[src/rtl/fm_ctrl_pkg.sv]
// Shared types and widths for the FM sweep controller.
package fm_ctrl_pkg;
  localparam int WORD_W      = 32;
  localparam int DWELL_W_DEF = 16;

  typedef enum logic [1:0] {
    ST_IDLE,
    ST_ARMED,
    ST_SWEEP,
    ST_FINISH
  } state_t;
endpackage

[src/rtl/fm_step_sat.sv]
// Combinational next-word generator: cur +/- step, clamped to stop, never wrapping.
module fm_step_sat
  import fm_ctrl_pkg::*;
(
  input  logic [WORD_W-1:0] cur,
  input  logic [WORD_W-1:0] step,
  input  logic [WORD_W-1:0] stop,
  input  logic              dir,
  output logic [WORD_W-1:0] next
);

  // dir=1 sweeps downward; the extra bit catches carry/borrow out of 32 bits
  function automatic logic [WORD_W-1:0] sat_step(input logic [WORD_W-1:0] c,
                                                 input logic [WORD_W-1:0] s,
                                                 input logic [WORD_W-1:0] p,
                                                 input logic              d);
    logic [WORD_W:0] ext;
    logic [WORD_W-1:0] res;
    if (!d) begin
      ext = {1'b0, c} + {1'b0, s};
      res = (ext[WORD_W] || (ext[WORD_W-1:0] > p)) ? p : ext[WORD_W-1:0];
    end else begin
      ext = {1'b0, c} - {1'b0, s};
      res = (ext[WORD_W] || (ext[WORD_W-1:0] < p)) ? p : ext[WORD_W-1:0];
    end
    return res;
  endfunction

  assign next = sat_step(cur, step, stop, dir);

endmodule

[src/rtl/fm_sweep_ctrl.sv]
// Frequency sweep sequencer driving the FM modulator center word and deviation.
module fm_sweep_ctrl
  import fm_ctrl_pkg::*;
#(
  parameter int DWELL_W = DWELL_W_DEF
) (
  input  logic               clk,
  input  logic               rst,
  input  logic               cfg_valid,
  output logic               cfg_ready,
  input  logic [WORD_W-1:0]  start_word,
  input  logic [WORD_W-1:0]  stop_word,
  input  logic [WORD_W-1:0]  step_word,
  input  logic [DWELL_W-1:0] dwell,
  input  logic               mode,
  input  logic [4:0]         dev_in,
  input  logic               go,
  input  logic               abort,
  output logic [WORD_W-1:0]  ctr_ctrl,
  output logic [4:0]         deviation,
  output logic               busy,
  output logic               done
);

  state_t             state;
  logic [WORD_W-1:0]  start_q;
  logic [WORD_W-1:0]  stop_q;
  logic [WORD_W-1:0]  step_q;
  logic [DWELL_W-1:0] dwell_q;
  logic               mode_q;
  logic [4:0]         dev_q;
  logic               dir_q;
  logic [DWELL_W-1:0] cnt;
  logic [WORD_W-1:0]  next_word;

  fm_step_sat u_step_sat (
    .cur  (ctr_ctrl),
    .step (step_q),
    .stop (stop_q),
    .dir  (dir_q),
    .next (next_word)
  );

  always_ff @(posedge clk) begin
    if (rst) begin
      state     <= ST_IDLE;
      cfg_ready <= 1'b1;
      busy      <= 1'b0;
      done      <= 1'b0;
      ctr_ctrl  <= '0;
      deviation <= '0;
      cnt       <= '0;
      start_q   <= '0;
      stop_q    <= '0;
      step_q    <= '0;
      dwell_q   <= '0;
      mode_q    <= 1'b0;
      dev_q     <= '0;
      dir_q     <= 1'b0;
    end else begin
      case (state)
        ST_IDLE: begin
          if (cfg_valid) begin
            start_q   <= start_word;
            stop_q    <= stop_word;
            step_q    <= (step_word == '0) ? WORD_W'(1) : step_word;
            dwell_q   <= dwell;
            mode_q    <= mode;
            dev_q     <= dev_in;
            dir_q     <= (start_word > stop_word);
            cfg_ready <= 1'b0;
            state     <= ST_ARMED;
          end
        end
        ST_ARMED: begin
          if (abort) begin
            cfg_ready <= 1'b1;
            state     <= ST_IDLE;
          end else if (go) begin
            ctr_ctrl  <= start_q;
            deviation <= dev_q;
            cnt       <= dwell_q;
            busy      <= 1'b1;
            state     <= ST_SWEEP;
          end
        end
        ST_SWEEP: begin
          if (abort) begin
            busy      <= 1'b0;
            cfg_ready <= 1'b1;
            state     <= ST_IDLE;
          end else if (cnt != '0) begin
            cnt <= cnt - DWELL_W'(1);
          end else if (ctr_ctrl == stop_q) begin
            if (mode_q) begin
              // continuous mode wraps straight back to start with no idle cycle
              ctr_ctrl <= start_q;
              cnt      <= dwell_q;
            end else begin
              busy  <= 1'b0;
              done  <= 1'b1;
              state <= ST_FINISH;
            end
          end else begin
            ctr_ctrl <= next_word;
            cnt      <= dwell_q;
          end
        end
        ST_FINISH: begin
          done      <= 1'b0;
          cfg_ready <= 1'b1;
          state     <= ST_IDLE;
        end
        default: begin
          state     <= ST_IDLE;
          cfg_ready <= 1'b1;
          busy      <= 1'b0;
          done      <= 1'b0;
        end
      endcase
    end
  end

endmodule

[config.mk]
export PLATFORM = ihp-sg13g2
export DESIGN_NAME = fm_sweep_ctrl
export DESIGN_NICKNAME = d
export VERILOG_FILES = /design/src/rtl/fm_ctrl_pkg.sv /design/src/rtl/fm_step_sat.sv /design/src/rtl/fm_sweep_ctrl.sv
export SDC_FILE = /design/constraint.sdc
export NUM_CORES = 1
export LEC_CHECK = 0
export BUFFER_PORTS_ARGS = -buffer_cell sg13g2_buf_4
export CAP_MARGIN = 20
export CELL_PAD_IN_SITES_DETAIL_PLACEMENT = 1
export CELL_PAD_IN_SITES_GLOBAL_PLACEMENT = 1
export CORE_ASPECT_RATIO = 1.2
export CORE_MARGIN = 20
export CORE_UTILIZATION = 48
export CTS_CLUSTER_DIAMETER = 200
export CTS_CLUSTER_SIZE = 5
export DETAILED_ROUTE_END_ITERATION = 8
export PLACE_DENSITY_LB_ADDON = 0.1
export SLEW_MARGIN = 20
export SYNTH_ARGS = -nofsm -noshare
export SYNTH_HDL_FRONTEND = slang
export SYNTH_SLANG_ARGS = --single-unit
[constraint.sdc]
create_clock -name clk -period 3.8 [get_ports clk]
set_input_delay 0.19 -clock clk [delete_from_list [all_inputs] [get_ports clk]]
set_output_delay 0.19 -clock clk [all_outputs]
set_load 0.02 [all_outputs]
======== Yosys cells after proc, flatten, opt, wreduce, memory -nomap -nowiden ========
Cells that the tools add are included.
cells by class
  add/sub/neg operators ................... 3
  $mul .................................... 0
  divide/modulo/power cells ............... 0
  order comparisons ....................... 3
  equality and inequality tests ........... 18
  shifts and indexed selects .............. 0
  multiplexer cells ....................... 41
  bitwise gates (word level) .............. 1
  reductions and logical operators ........ 16
operators with widths
  kind                     number
  $mux W32                 10
  $mux W16                 6
  $gt A32 B32 Y1           2
  $pmux W32 S2             1
  $add A32 B32 Y33         1
  $sub A32 B32 Y33         1
  $eq A32 B32 Y1           1
  $logic_not A32 Y1        1
  $lt A32 B32 Y1           1
  $pmux W16 S2             1
  $reduce_bool A16 Y1      1
  $sub A16 B1 Y16 const B  1
  $ne A3 B3 Y1 const B     5
  $reduce_and A5 Y1        3
  $mux W2                  7
  $ne A2 B2 Y1 const B     7
  $mux W1                  12
  $reduce_and A6 Y1        2
  $pmux W2 S4              1
  $eq A2 B2 Y1 const B     2
  $ne A4 B4 Y1 const B     1
  $pmux W1 S2              2
  $reduce_and A2 Y1        2
  $reduce_bool A2 Y1       2
  other kinds (8)          9
word-level totals
  flip-flop bits (word level) ............. 177
  latch bits .............................. 0
  bits in writable memories ............... 0
  bits in read-only memories .............. 0
  input port bits ......................... 123
  word-level logic and storage cells ...... 96
  memories ................................ 0

======== Depth between registers and ports, before layout ========
Gate-level depths: netlist (run 1).
  depth after elaboration ................. 9
  gate-level depth with buffers ........... 27
  gate-level depth less buffers ........... 17

======== Modules after synthesis ========
From an unflattened synthesis (run 1), not the netlist that was laid out.
second synthesis, totals
  cell total of the unflattened synthesis .. 2461
  area total of the unflattened synthesis .. 30462.7 sq um
by module, submodules not included
  module         instances  cells an instance  area an instance (sq um)
  fm_sweep_ctrl  1          1118               17211.3
  fm_step_sat    1          1343               13251.4

======== Least setup slack after synthesis (run 1) ========
No wires, ideal clock.
  path type ............................... register to register
  from .................................... register ctr_ctrl[7]
  to ...................................... register ctr_ctrl[20]
  arrival time ............................ 2.947 ns
  required time ........................... 3.681 ns
  slack ................................... 0.734 ns
  cell stages (with the launch flop) ...... 26
  buffers on the path ..................... 8
  period minus slack after synthesis ...... 3.066 ns
  cell sequence ........................... dfrbpq_1 > buf_2 > buf_16 > xor2_1 > buf_4 > nand2_1 > a221oi_1 > buf_1 > nand3_1 > o21ai_1 > buf_2 > xor2_1 > xnor2_1 > nor4_1 > nand4_1 > or3_1 > nand3b_1 > or4_1 > buf_2 > nor2b_1 > a21o_1 > buf_4 > buf_8 > a221oi_1 > a221oi_1 > a21o_1
between the ends
  cells in the longest elaborated chain, start to end .. 9
RTL lines
  element                                               RTL line                              text
  start: declaration                                    fm_sweep_ctrl.sv:19                   output logic [WORD_W-1:0] ctr_ctrl,
  start signal: assignment                              fm_sweep_ctrl.sv:80                   ctr_ctrl <= start_q;
  start signal: assignment                              fm_sweep_ctrl.sv:97                   ctr_ctrl <= start_q;
  start signal: assignment                              fm_sweep_ctrl.sv:105                  ctr_ctrl <= next_word;
  $add A32 B32 Y33 or $sub A32 B32 Y33 (tied branches)  fm_step_sat.sv:20, fm_step_sat.sv:23
  $gt A32 B32 Y1 or $lt A32 B32 Y1 (tied branches)      fm_step_sat.sv:21, fm_step_sat.sv:24
  $logic_or A1 B1 Y1, on equally long branches          fm_step_sat.sv:21, fm_step_sat.sv:24
  $mux W32, on equally long branches                    fm_step_sat.sv:21, fm_step_sat.sv:24
  $mux W32                                              fm_step_sat.sv:19                     if (!d) begin
  $mux W32                                              fm_sweep_ctrl.sv:94                   end else if (ctr_ctrl == stop_q) begin
  $mux W32                                              fm_sweep_ctrl.sv:92                   end else if (cnt != '0) begin
  $mux W32                                              fm_sweep_ctrl.sv:88                   if (abort) begin
  $pmux W32 S2                                          fm_sweep_ctrl.sv:61                   case (state)
Several ways; a longest one is shown, not always the timed one. The select of a mux whose other input is x is not followed.
A chain may end at the register's enable or synchronous reset.

======== Worst setup path in the final report (run 1) ========
  from .................................... register step_q[8]
  to ...................................... register ctr_ctrl[25]
between the ends
  cells in the longest elaborated chain, start to end .. 9
RTL lines
  element                                               RTL line                              text
  start: declaration                                    fm_sweep_ctrl.sv:28                   logic [WORD_W-1:0] step_q;
  start signal: assignment                              fm_sweep_ctrl.sv:66                   step_q <= (step_word == '0) ? WORD_W'(1) : step_word;
  $add A32 B32 Y33 or $sub A32 B32 Y33 (tied branches)  fm_step_sat.sv:20, fm_step_sat.sv:23
  $gt A32 B32 Y1 or $lt A32 B32 Y1 (tied branches)      fm_step_sat.sv:21, fm_step_sat.sv:24
  $logic_or A1 B1 Y1, on equally long branches          fm_step_sat.sv:21, fm_step_sat.sv:24
  $mux W32, on equally long branches                    fm_step_sat.sv:21, fm_step_sat.sv:24
  $mux W32 *                                            fm_step_sat.sv:19
  $mux W32 *                                            fm_sweep_ctrl.sv:94
  $mux W32 *                                            fm_sweep_ctrl.sv:92
  $mux W32 *                                            fm_sweep_ctrl.sv:88
  $pmux W32 S2 *                                        fm_sweep_ctrl.sv:61
Mark *: on every way between the ends. The rest lies on a longest branch, timed or not. The select of a mux whose other input is x is not followed.

==> impl_metrics.prom, run 1 <==
# TYPE chip_impl_metric gauge
chip_impl_metric{name="insertedDiodeCount",unit=""} 0
chip_impl_metric{name="buffer_ports.inserted",unit=""} 162
chip_impl_metric{name="power.sequential.fraction",unit="%"} 43.5
chip_impl_metric{name="cts_inserted_buffers",unit=""} 49
chip_impl_metric{name="report.final.hold_viol_count",unit=""} 0
chip_impl_metric{name="post-dp-hpwl",unit="microns"} 76000
chip_impl_metric{name="cts_max_path_buffers",unit=""} 3
chip_impl_metric{name="netSwitchingFraction",unit="%"} 27.3
chip_impl_metric{name="maxSlewHeadroom",unit="%"} 73.3
chip_impl_metric{name="worstSkewPairLatency",unit="ps"} 390
chip_impl_info{name="r2r-end",value="ctr_ctrl[25]"} 1
chip_impl_metric{name="io-pin-count",unit=""} 163
chip_impl_metric{name="nFillCells",unit=""} 4671
chip_impl_metric{name="area_share_of_the_largest_cell_type_after_synthesis",unit="%"} 27.3
chip_impl_metric{name="minimum_clock_period_after_layout",unit="ps"} 3610
chip_impl_metric{name="intPower",unit="W"} 0.00456
chip_impl_metric{name="place.detailed.instances",unit=""} 2782
chip_impl_metric{name="area_growth_syn_to_layout",unit="%"} 18.3
chip_impl_metric{name="synth_cell_type_count",unit=""} 44
chip_impl_info{name="origin_of_the_worst_setup_path",value="step_q[8]"} 1
chip_impl_metric{name="cts_max_level",unit=""} 5
chip_impl_info{name="grt_most_used_layer",value="Metal2"} 1
chip_impl_info{name="worstSetupStartpointType",value="flip-flop"} 1
chip_impl_metric{name="clock.fmax",unit="GHz"} 0.277
chip_impl_metric{name="dr_total_vias",unit=""} 19600
chip_impl_metric{name="number_of_max_fanout_violations_in_the_final_report",unit=""} 1
chip_impl_metric{name="power_density",unit="mW/mm^2"} 167
chip_impl_metric{name="syn-instance-count",unit=""} 2496
chip_impl_metric{name="synth_seq_area_share",unit="%"} 27.3
chip_impl_info{name="outcome",value="complete, but fails checks"} 1
chip_impl_metric{name="leakagePower",unit="nW"} 1590
chip_impl_metric{name="worst-endpoint-required",unit="ps"} 4070
chip_impl_info{name="hold_class",value="input pin to flip-flop"} 1
chip_impl_info{name="yosys.area.top_type",value="dfrbpq_1"} 1
chip_impl_metric{name="gr-usage-metal3",unit="%"} 20.7
chip_impl_metric{name="vias_per_cell",unit=""} 6.57
chip_impl_metric{name="timing_worst_slew_pin_value",unit="ps"} 668
chip_impl_metric{name="synthesis.area",unit="sq mm"} 0.0317
chip_impl_info{name="worstSetupEndpointType",value="flip-flop"} 1
chip_impl_metric{name="timing.max_cap.violations",unit=""} 0
chip_impl_metric{name="drt_pass1_iterations",unit=""} 5
chip_impl_metric{name="post-route-util",unit="%"} 58.1
chip_impl_metric{name="globalplace.congestion",unit=""} 0.555
chip_impl_metric{name="rr_worst_depth",unit=""} 20
chip_impl_metric{name="min_path_cells",unit=""} 3
chip_impl_metric{name="comb_power_share",unit="%"} 25.5
chip_impl_metric{name="finalClockSkew",unit="ps"} 12.1
chip_impl_metric{name="drt_wl_total",unit="microns"} 96900
chip_impl_metric{name="grt.total_usage",unit="%"} 14.1
chip_impl_metric{name="metal2_usage",unit="%"} 36.0
chip_impl_metric{name="reg2reg_slack",unit="ps"} 190
chip_impl_metric{name="number_of_warnings_issued_by_yosys",unit=""} 1
chip_impl_metric{name="vdd.ir_drop.worst",unit="mV"} 5.98
chip_impl_metric{name="die_width",unit="microns"} 275
chip_impl_metric{name="clockPowerShare",unit="%"} 31.0
chip_impl_metric{name="tritoncts_sinks",unit=""} 177
chip_impl_metric{name="clkTransAtPathRegs",unit="ps"} 30
chip_impl_info{name="failing_checks",value="fanout limit"} 1
chip_impl_metric{name="design.die.area",unit="sq mm"} 0.0884
chip_impl_metric{name="largest_net_degree_at_the_start_of_global_routing",unit=""} 17
chip_impl_metric{name="coreArea",unit="sq mm"} 0.0646
chip_impl_info{name="cts_root_buffer",value="buf_8"} 1
chip_impl_metric{name="setup_violations",unit=""} 0
chip_impl_metric{name="die-height",unit="microns"} 322
chip_impl_metric{name="synth.avg_cell_area",unit="sq um"} 12.7
chip_impl_metric{name="well_tap_count",unit=""} 0
chip_impl_info{name="r2r-start",value="step_q[8]"} 1
chip_impl_metric{name="floorplan.initialDensity",unit="%"} 49.1
chip_impl_metric{name="rows",unit=""} 73
chip_impl_metric{name="global_route_wire_length_before_repair",unit="microns"} 145000
chip_impl_metric{name="fraction_of_metal4_tracks_used_by_global_routing",unit="%"} 1.31
chip_impl_metric{name="first_global_vias",unit=""} 19600
chip_impl_metric{name="worstPathArrival",unit="ps"} 3880
chip_impl_metric{name="antenna_found_initial",unit=""} 0
chip_impl_metric{name="synth.ff_latch_count",unit=""} 177
chip_impl_info{name="worst_hold_startpoint",value="start_word[20]"} 1
chip_impl_metric{name="fin_cells",unit=""} 2985
chip_impl_metric{name="overflow",unit=""} 0
chip_impl_metric{name="path_max_fanout",unit=""} 8
chip_impl_metric{name="drt_first_iter_violations",unit=""} 1391
chip_impl_metric{name="drc_errors",unit=""} 0
chip_impl_metric{name="drt.antenna.violating_nets",unit=""} 0
chip_impl_info{name="critical_path_class",value="flip-flop to flip-flop"} 1
chip_impl_metric{name="wl_per_instance",unit="microns"} 32.5
chip_impl_metric{name="switching_power",unit="W"} 0.00172
chip_impl_metric{name="timing_max_transition_violations_final",unit=""} 0
chip_impl_metric{name="design.final.nets",unit=""} 3095
chip_impl_metric{name="timing.final.crit_share",unit="%"} 95.0
chip_impl_info{name="cts_tree",value="done"} 1
chip_impl_info{name="whs_endpoint",value="start_q[20]"} 1
chip_impl_metric{name="layout-drive-gt1-share",unit="%"} 9.31
chip_impl_info{name="ys_top_cells_by_area",value="dfrbpq_1 27%, nand2_1 8.9%, a21oi_1 7.2%"} 1
critical path: stages, from the launching register on:
cell and delay (ps):
dfrbpq_1 240, buf_1 170, xnor2_1 180, nand3_1 180
buf_1 130, nor4_1 220, a221oi_1 220, nand3_1 100
buf_4 120, a21o_1 180, xnor2_1 200, or2_1 130
o21ai_1 60, a221oi_1 170, nand4_1 170, o21ai_1 190
a22oi_1 160, nand2_2 160, buf_4 180, mux2_1 210
a21o_1 130
power groups by stage:
stage / sequential (W) / combinational, W / clock [W]
after floorplan: 0.00269 / 0.00114 / 0
after global placement: 0.00275 / 0.00140 / 0
after detailed placement: 0.00275 / 0.00144 / 0
after CTS: 0.00273 / 0.00153 / 0.00196
after global routing: 0.00274 / 0.00173 / 0.00205
final: 0.00273 / 0.00160 / 0.00195
worst max path at each step:
stage	depth (start not counted)	endpoint	slack (ps)
6_report	20	ctr_ctrl[25]	190
5_1_grt	22	ctr_ctrl[18]	-10
4_1_cts	19	ctr_ctrl[28]	20
3_5_place_dp	19	ctr_ctrl[2]	70
3_3_place_gp	19	ctr_ctrl[28]	110
2_1_floorplan	25	ctr_ctrl[20]	730
state kept, by name (all words and copies together), names as in the netlist:
register and flops:
state 2, busy 1, ctr_ctrl 32, done 1, mode_q 1, stop_q 32, deviation 5, cnt 16
start_q 32, dev_q 5, cfg_ready 1, dwell_q 16, step_q 32, dir_q 1
timing repair:
item | 4_1_cts | 5_1_grt
endpoints found under the hold margin | 110 | 2
endpoints found under the setup margin | 0 | 31
setup buffers | 0 | 27
gates resized for setup | 0 | 11
hold buffers | 110 | 2
cell families after synthesis:
group                  after synthesis  synth area share [%]
buffers and inverters              423                  12.6
XOR/XNOR                           160                  7.32
AND/OR/NAND/NOR                   1037                  28.4
flip-flops                         177                  27.3
multiplexers                        45                  2.58
AO/OA/AOI/OAI                      653                  21.8
other                                1                0.0229
stage by stage:
stage               total power, W  setup WS [ps]  area (sq um)  hold WS (ps)  setup TNS [ps]
global route               0.00652          -13.1         37600          5.63           -24.2
floorplan                  0.00383            734         33000           271               0
finish                     0.00628            189         37600          28.7               0
detailed placement         0.00419           65.3         33900           288               0
CTS                        0.00621           21.2         37300         0.145               0
global placement           0.00415            109         33900           286               0
Yosys cell counts, drive strengths merged:
| cell | n |
|---|---|
| nand2 | 394 |
| buf | 290 |
| a21oi | 258 |
| dfrbpq | 177 |
| o21ai | 163 |
| nor2 | 149 |
| inv | 131 |
| a221oi | 116 |
| xnor2 | 98 |
| nand2b | 81 |
| nor3 | 72 |
| nand3 | 71 |
| a21o | 70 |
| nor2b | 64 |
| xor2 | 62 |
| nor4 | 51 |
| a22oi | 46 |
| mux2 | 45 |
| nand4 | 35 |
| or2 | 34 |
| and2 | 25 |
| or3 | 14 |
| and3 | 13 |
| nand3b | 12 |
| or4 | 12 |
| and4 | 10 |
| dlygate4sd2 | 2 |
| tiehi | 1 |
layout make-up:
cell class | count | area [sq um] | share of cell area (%)
clock buffers | 49 | 1500 | 4.01
clock inverters | 15 | 81.6 | 0.217
inverters | 131 | 722 | 1.92
multi-input cells | 1895 | 19100 | 50.9
flip-flops and latches | 177 | 8680 | 23.1
tie cells | 177 | 1280 | 3.42
repair buffers | 541 | 6180 | 16.5
layout by cell type (no fill, tap or decap), types with 34 or more instances in the layout:
master	instances
buf_4	166
mux2_1	44
nand3_1	71
nor4_1	45
dfrbpq_1	174
o21ai_1	163
tiehi	177
inv_1	143
a21o_1	70
buf_1	251
a21oi_1	248
nand2b_1	76
xnor2_1	98
nand2_1	390
nor2b_1	58
nor3_1	69
a221oi_1	116
dlygate4sd3_1	112
a22oi_1	46
buf_8	34
nand4_1	35
xor2_1	62
nor2_1	146
per-layer routing:
layer	vias up	wire length, microns
Metal5	-	54
Metal2	9325	49800
Metal4	7	6700
Metal1	9474	-
Metal3	795	40400
Note: power is estimated with default switching activity, not from simulation.
==> run 2: changes to the inputs <==
--- a/config.mk
+++ b/config.mk
@@ -5,13 +5,14 @@
 export SDC_FILE = /design/constraint.sdc
 export NUM_CORES = 1
 export LEC_CHECK = 0
+export ABC_AREA = 1
 export BUFFER_PORTS_ARGS = -buffer_cell sg13g2_buf_4
 export CAP_MARGIN = 20
 export CELL_PAD_IN_SITES_DETAIL_PLACEMENT = 1
 export CELL_PAD_IN_SITES_GLOBAL_PLACEMENT = 1
 export CORE_ASPECT_RATIO = 1.2
 export CORE_MARGIN = 20
-export CORE_UTILIZATION = 48
+export CORE_UTILIZATION = 47
 export CTS_CLUSTER_DIAMETER = 200
 export CTS_CLUSTER_SIZE = 5
 export DETAILED_ROUTE_END_ITERATION = 8
==> impl_metrics.prom, run 2 <==
# TYPE chip_impl_metric gauge
chip_impl_metric{name="layout-drive-gt1-share",unit="%"} 20.8
chip_impl_metric{name="overflow",unit=""} 0
chip_impl_metric{name="detailedPlace.worstSlack",unit="ps"} 85.0
chip_impl_metric{name="worstPathArrival",unit="ps"} 3870
chip_impl_info{name="synth.cells.most_frequent",value="272 x inv_1, 267 x a21oi_1, 257 x nand2_1"} 1
chip_impl_metric{name="final.setup.worst_slack",unit="ps"} 173
chip_impl_metric{name="post-dp-hpwl",unit="microns"} 60700
chip_impl_metric{name="route.metal3.wl",unit="microns"} 30200
chip_impl_metric{name="seq_area",unit="sq mm"} 0.00868
chip_impl_metric{name="vias_per_cell",unit=""} 5.75
chip_impl_metric{name="wirelength_metal2",unit="microns"} 41700
chip_impl_info{name="worstSetupStartpointType",value="flip-flop"} 1
chip_impl_metric{name="buffer_ports.inserted",unit=""} 162
chip_impl_metric{name="worst-endpoint-required",unit="ps"} 4040
chip_impl_metric{name="synth_seq_area_share",unit="%"} 30.1
chip_impl_metric{name="largest_net_degree_at_the_start_of_global_routing",unit=""} 17
chip_impl_metric{name="drc_errors",unit=""} 0
chip_impl_metric{name="synth.ff_latch_count",unit=""} 177
chip_impl_info{name="worstSetupEndpointType",value="flip-flop"} 1
chip_impl_info{name="outcome",value="complete, but fails checks"} 1
chip_impl_metric{name="timing.final.crit_share",unit="%"} 95.4
chip_impl_metric{name="vdd.ir_drop.worst",unit="mV"} 11.0
chip_impl_info{name="critical_path_class",value="flip-flop to flip-flop"} 1
chip_impl_metric{name="clock.fmax",unit="GHz"} 0.276
chip_impl_metric{name="floorplan.initialDensity",unit="%"} 47.5
chip_impl_metric{name="timing_max_transition_violations_final",unit=""} 0
chip_impl_info{name="cts_tree",value="done"} 1
chip_impl_info{name="worst_path_most_repeated_cell",value="nand2_2"} 1
chip_impl_metric{name="dr_total_vias",unit=""} 15900
chip_impl_metric{name="clkTransAtPathRegs",unit="ps"} 30
chip_impl_metric{name="synth_cell_type_count",unit=""} 35
chip_impl_metric{name="area_share_of_the_largest_cell_type_after_synthesis",unit="%"} 30.1
chip_impl_info{name="layout_commonest_cell",value="inv_1"} 1
chip_impl_metric{name="nFillCells",unit=""} 4479
chip_impl_metric{name="drt_wl_total",unit="microns"} 74900
chip_impl_metric{name="path_max_fanout",unit=""} 6
chip_impl_metric{name="wl_per_instance",unit="microns"} 27.0
chip_impl_metric{name="setup_tns",unit="ps"} 0
chip_impl_info{name="synth.most_common_cell",value="inv_1"} 1
chip_impl_metric{name="report.final.hold_viol_count",unit=""} 0
chip_impl_metric{name="timing_worst_slew_pin_value",unit="ps"} 566
chip_impl_metric{name="power_density",unit="mW/mm^2"} 200
chip_impl_info{name="largest_delay_share_family_worst_path",value="simple AND/OR/NAND/NOR gates"} 1
chip_impl_metric{name="well_tap_count",unit=""} 0
chip_impl_metric{name="io-pin-count",unit=""} 163
chip_impl_metric{name="timing.max_cap.violations",unit=""} 0
chip_impl_metric{name="drt.antenna.violating_nets",unit=""} 0
chip_impl_info{name="grt_setup_unrepaired",value="true"} 1
chip_impl_metric{name="coreArea",unit="sq mm"} 0.0605
chip_impl_info{name="cts_root_buffer",value="buf_8"} 1
chip_impl_info{name="ys_top_cells_by_area",value="dfrbpq_1 30%, nand2_2 8.9%, a21oi_1 8.4%"} 1
chip_impl_metric{name="leakagePower",unit="nW"} 1600
chip_impl_metric{name="synthesis.area",unit="sq mm"} 0.0288
chip_impl_metric{name="fin_cells",unit=""} 2773
chip_impl_metric{name="global_route_wire_length_before_repair",unit="microns"} 113000
chip_impl_metric{name="wl_metal4",unit="microns"} 2980
chip_impl_info{name="failing_checks",value="fanout limit"} 1
chip_impl_metric{name="place.detailed.instances",unit=""} 2616
chip_impl_info{name="top_layer",value="Metal4"} 1
chip_impl_metric{name="syn-instance-count",unit=""} 2299
chip_impl_metric{name="cts_max_path_buffers",unit=""} 3
chip_impl_metric{name="critical_path_buf_inv_count",unit=""} 2
chip_impl_metric{name="rows",unit=""} 71
chip_impl_metric{name="minimum_clock_period_after_layout",unit="ps"} 3630
chip_impl_metric{name="setup_violations",unit=""} 0
chip_impl_metric{name="antenna_found_initial",unit=""} 0
chip_impl_info{name="hold_class",value="input pin to flip-flop"} 1
chip_impl_metric{name="worst_path_largest_cell_delay",unit="ps"} 220
chip_impl_metric{name="tritoncts_sinks",unit=""} 177
chip_impl_metric{name="design.die.area",unit="sq mm"} 0.0827
chip_impl_metric{name="synth.avg_cell_area",unit="sq um"} 12.5
chip_impl_metric{name="grt.total_usage",unit="%"} 11.8
chip_impl_info{name="synth-main-ff-cell",value="dfrbpq_1"} 1
chip_impl_info{name="final_cell_mix",value="286 x inv_1, 267 x a21oi_1, 253 x nand2_1, 240 x nand2_2, 236 x nor2_1"} 1
chip_impl_metric{name="drt_pass1_iterations",unit=""} 4
chip_impl_metric{name="drt_first_iter_violations",unit=""} 782
chip_impl_metric{name="area_growth_syn_to_layout",unit="%"} 16.7
chip_impl_info{name="yosys.area.top_type",value="dfrbpq_1"} 1
chip_impl_metric{name="die-height",unit="microns"} 311
chip_impl_metric{name="finalClockSkew",unit="ps"} 6.49
chip_impl_metric{name="number_of_max_fanout_violations_in_the_final_report",unit=""} 1
chip_impl_metric{name="insertedDiodeCount",unit=""} 0
chip_impl_metric{name="first_global_vias",unit=""} 16300
chip_impl_metric{name="cts_inserted_buffers",unit=""} 49
chip_impl_metric{name="multiInputGateArea",unit="sq mm"} 0.0153
chip_impl_metric{name="design.final.nets",unit=""} 2883
chip_impl_metric{name="number_of_warnings_issued_by_yosys",unit=""} 1
chip_impl_metric{name="worstSkewPairLatency",unit="ps"} 390
chip_impl_metric{name="maxSlewHeadroom",unit="%"} 77.4
chip_impl_metric{name="cts_max_level",unit=""} 5
chip_impl_metric{name="globalplace.congestion",unit=""} 0.528
chip_impl_info{name="critical-path-slowest-cell",value="xnor2_1"} 1
chip_impl_metric{name="die_width",unit="microns"} 266
## run 2: cell types whose count changed after synthesis, moves of 39 or more
cell,delta
nand2_2,+233
inv_1,+144
nand2_1,-134
a221oi_1,-112
buf_1,-101
nor2_1,+92
nand3_1,+73
a21o_1,-69
nand2b_1,-53
nor3_1,-50
buf_2,-48
mux2_1,-44
xor2_1,-39
## run 2: path summary, 6_finish.rpt
path / endpoint / startpoint / slack, ps / cells after the start
setup / recovery: ctr_ctrl[0] / ctr_ctrl[1] / 170 / 44
hold / removal: stop_q[11] / stop_word[11] / 30 / 3
setup reg to reg: ctr_ctrl[0] / ctr_ctrl[1] / 170 / 44
hold reg to reg: start_q[30] / start_q[30] / 290 / 2
## run 2: kinds of logic (layout without fill, tap and decap cells)
group | count (synthesis) | in the layout | synth area share [%]
AND/OR/NAND/NOR | 1036 | 1036 | 31.5
AO/OA/AOI/OAI | 509 | 509 | 16.9
buffers and inverters | 483 | 781 | 16.8
flip-flops | 177 | 177 | 30.1
XOR/XNOR | 93 | 93 | 4.69
other | 1 | 177 | 0.0252
## run 2: where the power goes
part,switching (W),internal (W)
combinational,0.00119,0.000745
sequential,0.000106,0.00276
clock,0.000652,0.00126
## run 2: metrics by stage
stage / total power, W / instance area [sq um] / hold WS (ps) / utilization [%]
after floorplan: 0.00438 / 30100 / 266 / -
after global placement: 0.00462 / 30500 / 277 / 50.4
after detailed placement: 0.00468 / 30500 / 285 / 50.4
after CTS: 0.00666 / 33200 / 0.333 / 54.8
after global routing: 0.00704 / 33600 / 2.68 / 55.5
final: 0.00672 / 33600 / 31.5 / 55.5
## run 2: what timing repair did
action,CTS,global route
endpoints found under the hold margin,66,3
setup endpoints to repair,0,32
gates resized for setup,0,49
setup buffers,0,24
hold buffers,66,3
## run 2: final cells by class
type,instances,area share (%)
flip-flops and latches,177,25.8
inverters,316,5.41
repair buffers,401,14.6
tie cells,177,3.82
clock buffers,49,4.48
multi-input cells,1638,45.6
clock inverters,15,0.243
## run 2: tightest hold or removal path, stage by stage
cell     delay [ps]
buf_4            60
o21ai_1          90
a21oi_1          40
## run 2: per-layer routing
layer | vias up | global-route usage [%]
Metal5 | - | 0
Metal4 | 0 | 0.328
Metal3 | 370 | 17.1
Metal2 | 7363 | 30.9
Metal1 | 8207 | -
==> run 3: changes to the inputs <==
--- a/config.mk
+++ b/config.mk
@@ -6,13 +6,14 @@
 export NUM_CORES = 1
 export LEC_CHECK = 0
 export ABC_AREA = 1
-export BUFFER_PORTS_ARGS = -buffer_cell sg13g2_buf_4
+export BUFFER_PORTS_ARGS = -buffer_cell sg13g2_buf_2
 export CAP_MARGIN = 20
 export CELL_PAD_IN_SITES_DETAIL_PLACEMENT = 1
 export CELL_PAD_IN_SITES_GLOBAL_PLACEMENT = 1
 export CORE_ASPECT_RATIO = 1.2
 export CORE_MARGIN = 20
 export CORE_UTILIZATION = 47
+export CTS_BUF_LIST = sg13g2_buf_8 sg13g2_buf_16
 export CTS_CLUSTER_DIAMETER = 200
 export CTS_CLUSTER_SIZE = 5
 export DETAILED_ROUTE_END_ITERATION = 8
==> impl_metrics.prom, run 3 (same netlist as run 2, synthesis figures left out) <==
# TYPE chip_impl_metric gauge
chip_impl_metric{name="worstPathArrival",unit="ps"} 3760
chip_impl_metric{name="buffer_ports.inserted",unit=""} 162
chip_impl_metric{name="grt.total_usage",unit="%"} 11.8
chip_impl_metric{name="number_of_max_fanout_violations_in_the_final_report",unit=""} 1
chip_impl_metric{name="intPower",unit="W"} 0.00472
chip_impl_metric{name="metal2_usage",unit="%"} 30.8
chip_impl_metric{name="fraction_of_metal4_tracks_used_by_global_routing",unit="%"} 0.343
chip_impl_metric{name="wl_per_instance",unit="microns"} 27.3
chip_impl_metric{name="tritoncts_sinks",unit=""} 177
chip_impl_metric{name="largest_net_degree_at_the_start_of_global_routing",unit=""} 17
chip_impl_metric{name="leakagePower",unit="nW"} 1650
chip_impl_info{name="failing_checks",value="fanout limit"} 1
chip_impl_metric{name="drt_wl_total",unit="microns"} 75000
chip_impl_metric{name="dr_total_vias",unit=""} 15800
chip_impl_metric{name="finalClockSkew",unit="ps"} 9.99
chip_impl_metric{name="well_tap_count",unit=""} 0
chip_impl_metric{name="design.die.area",unit="sq mm"} 0.0827
chip_impl_metric{name="timing_worst_slew_pin_value",unit="ps"} 520
chip_impl_metric{name="global_route_wire_length_before_repair",unit="microns"} 114000
chip_impl_metric{name="power_density",unit="mW/mm^2"} 206
chip_impl_metric{name="insertedDiodeCount",unit=""} 0
chip_impl_info{name="grt_most_used_layer",value="Metal2"} 1
chip_impl_metric{name="path_max_fanout",unit=""} 8
chip_impl_metric{name="antenna_found_initial",unit=""} 0
chip_impl_metric{name="layout-drive-gt1-share",unit="%"} 20.8
chip_impl_info{name="largest_delay_share_family_worst_path",value="simple AND/OR/NAND/NOR gates"} 1
chip_impl_metric{name="rows",unit=""} 71
chip_impl_info{name="cts_tree",value="done"} 1
chip_impl_metric{name="gr-usage-metal3",unit="%"} 17.2
chip_impl_metric{name="drt.antenna.violating_nets",unit=""} 0
chip_impl_metric{name="detailedPlace.worstSlack",unit="ps"} 13.2
chip_impl_metric{name="overflow",unit=""} 0
chip_impl_metric{name="die_width",unit="microns"} 266
chip_impl_metric{name="cts_inserted_buffers",unit=""} 49
chip_impl_metric{name="comb_power_share",unit="%"} 28.2
chip_impl_info{name="cts_root_buffer",value="buf_8"} 1
chip_impl_metric{name="first_global_vias",unit=""} 16200
chip_impl_info{name="worst_path_most_repeated_cell",value="nand2_2"} 1
chip_impl_metric{name="timing_max_transition_violations_final",unit=""} 0
chip_impl_metric{name="maxSlewHeadroom",unit="%"} 79.3
chip_impl_metric{name="setup_violations",unit=""} 0
chip_impl_metric{name="design.final.nets",unit=""} 2853
chip_impl_info{name="hold_class",value="input pin to flip-flop"} 1
chip_impl_info{name="outcome",value="complete, but fails checks"} 1
chip_impl_metric{name="coreArea",unit="sq mm"} 0.0605
chip_impl_info{name="worstSetupStartpointType",value="flip-flop"} 1
chip_impl_info{name="layout_commonest_cell",value="inv_1"} 1
chip_impl_metric{name="vias_per_cell",unit=""} 5.77
chip_impl_metric{name="post-route-cell-area",unit="sq mm"} 0.0323
chip_impl_metric{name="drt_pass1_iterations",unit=""} 5
chip_impl_metric{name="minimum_clock_period_after_layout",unit="ps"} 3510
chip_impl_info{name="critical_path_class",value="flip-flop to flip-flop"} 1
chip_impl_metric{name="post-dp-hpwl",unit="microns"} 61700
chip_impl_metric{name="globalplace.congestion",unit=""} 0.527
chip_impl_metric{name="power.sequential.fraction",unit="%"} 42.9
chip_impl_metric{name="die-height",unit="microns"} 311
chip_impl_metric{name="clkTransAtPathRegs",unit="ps"} 30
chip_impl_metric{name="clock.fmax",unit="GHz"} 0.285
chip_impl_info{name="worstSetupEndpointType",value="flip-flop"} 1
chip_impl_metric{name="worstSkewPairLatency",unit="ps"} 380
chip_impl_info{name="final_cell_mix",value="286 x inv_1, 267 x a21oi_1, 257 x nand2_1, 237 x nor2_1, 236 x nand2_2"} 1
chip_impl_metric{name="io-pin-count",unit=""} 163
chip_impl_metric{name="timing.max_cap.violations",unit=""} 0
chip_impl_info{name="critical-path-slowest-cell",value="dfrbpq_1"} 1
chip_impl_metric{name="cts_max_path_buffers",unit=""} 3
chip_impl_metric{name="critical_path_buf_inv_count",unit=""} 3
chip_impl_metric{name="cell_area_reported_after_detailed_placement",unit="sq mm"} 0.0296
chip_impl_metric{name="timing.final.crit_share",unit="%"} 92.4
chip_impl_metric{name="worst_path_largest_cell_delay",unit="ps"} 220
chip_impl_metric{name="vdd.ir_drop.worst",unit="mV"} 3.97
chip_impl_metric{name="netSwitchingFraction",unit="%"} 29.2
chip_impl_metric{name="clockPowerShare",unit="%"} 28.9
chip_impl_metric{name="drt_first_iter_violations",unit=""} 908
chip_impl_metric{name="cts_max_level",unit=""} 5
chip_impl_metric{name="worst-endpoint-required",unit="ps"} 4050
chip_impl_metric{name="power",unit="W"} 0.00667
chip_impl_metric{name="floorplan.initialDensity",unit="%"} 47.5
chip_impl_metric{name="area_growth_syn_to_layout",unit="%"} 12.2
chip_impl_metric{name="final.setup.worst_slack",unit="ps"} 288
chip_impl_metric{name="drc_errors",unit=""} 0
chip_impl_metric{name="switching_power",unit="W"} 0.00194
chip_impl_metric{name="report.final.hold_viol_count",unit=""} 0
[run 3: cell types whose count changed in the layout (fill, tap and decap cells not counted), moves of 2 or more]
cell and change:
dlygate4sd3_1 -22, nor2b_1 +2, nor2b_2 -2, nand2_1 +4, buf_2 +160, buf_1 -10, nand2_2 -4, buf_4 -158
[run 3: tightest hold or removal path, delay by kind of cell]
family,cells,cell delay (ps)
buf+inv,1,70
compound gates,2,120
[run 3: worst paths after layout]
path              cells after the start     startpoint           end  slack [ps]
setup / recovery                     44      step_q[2]   ctr_ctrl[0]         290
hold reg to reg                       2   deviation[1]  deviation[1]         290
hold / removal                        3  stop_word[28]    stop_q[28]          30
setup reg to reg                     44      step_q[2]   ctr_ctrl[0]         290
[run 3: area by class of cell]
type                       instances  area, sq um
inverter                         316         1820
clock buffer                      49         1500
timing repair buffer             371         3630
tie                              177         1280
fill                            4583        28300
sequential                       177         8680
multi-input combinational       1638        15300
clock inverter                    15         81.6
[run 3: power by group through the flow]
stage / registers (W) / clock network, W / logic [W]
finish: 0.00286 / 0.00193 / 0.00188
global route: 0.00288 / 0.00203 / 0.00208
CTS: 0.00286 / 0.00195 / 0.00180
detailed placement: 0.00288 / 0 / 0.00176
global placement: 0.00288 / 0 / 0.00171
floorplan: 0.00284 / 0 / 0.00155
[run 3: per-layer routing]
| metal | part of all wire, % | routed length (microns) |
|---|---|---|
| Metal4 | 3.9 | 2910 |
| Metal2 | 56 | 41900 |
| Metal3 | 40 | 30100 |
| Metal5 | 0.045 | 34 |
[run 3: per-stage QoR]
step	setup TNS, ps	utilization, %	hold WS, ps	std cells
after detailed placement	0	48.9	278	2613
after floorplan	0	-	266	2475
final	0	53.3	31.2	2743
after CTS	0	52.6	1.02	2718
after global routing	-12.2	53.3	0.221	2743
after global placement	0	48.9	278	2613
[run 3: timing repair]
item	CTS	global route
setup endpoints to repair	1	32
setup buffers	0	19
pin swaps	1	7
gates resized for setup	0	34
hold buffers	41	6
endpoints found under the hold margin	43	6
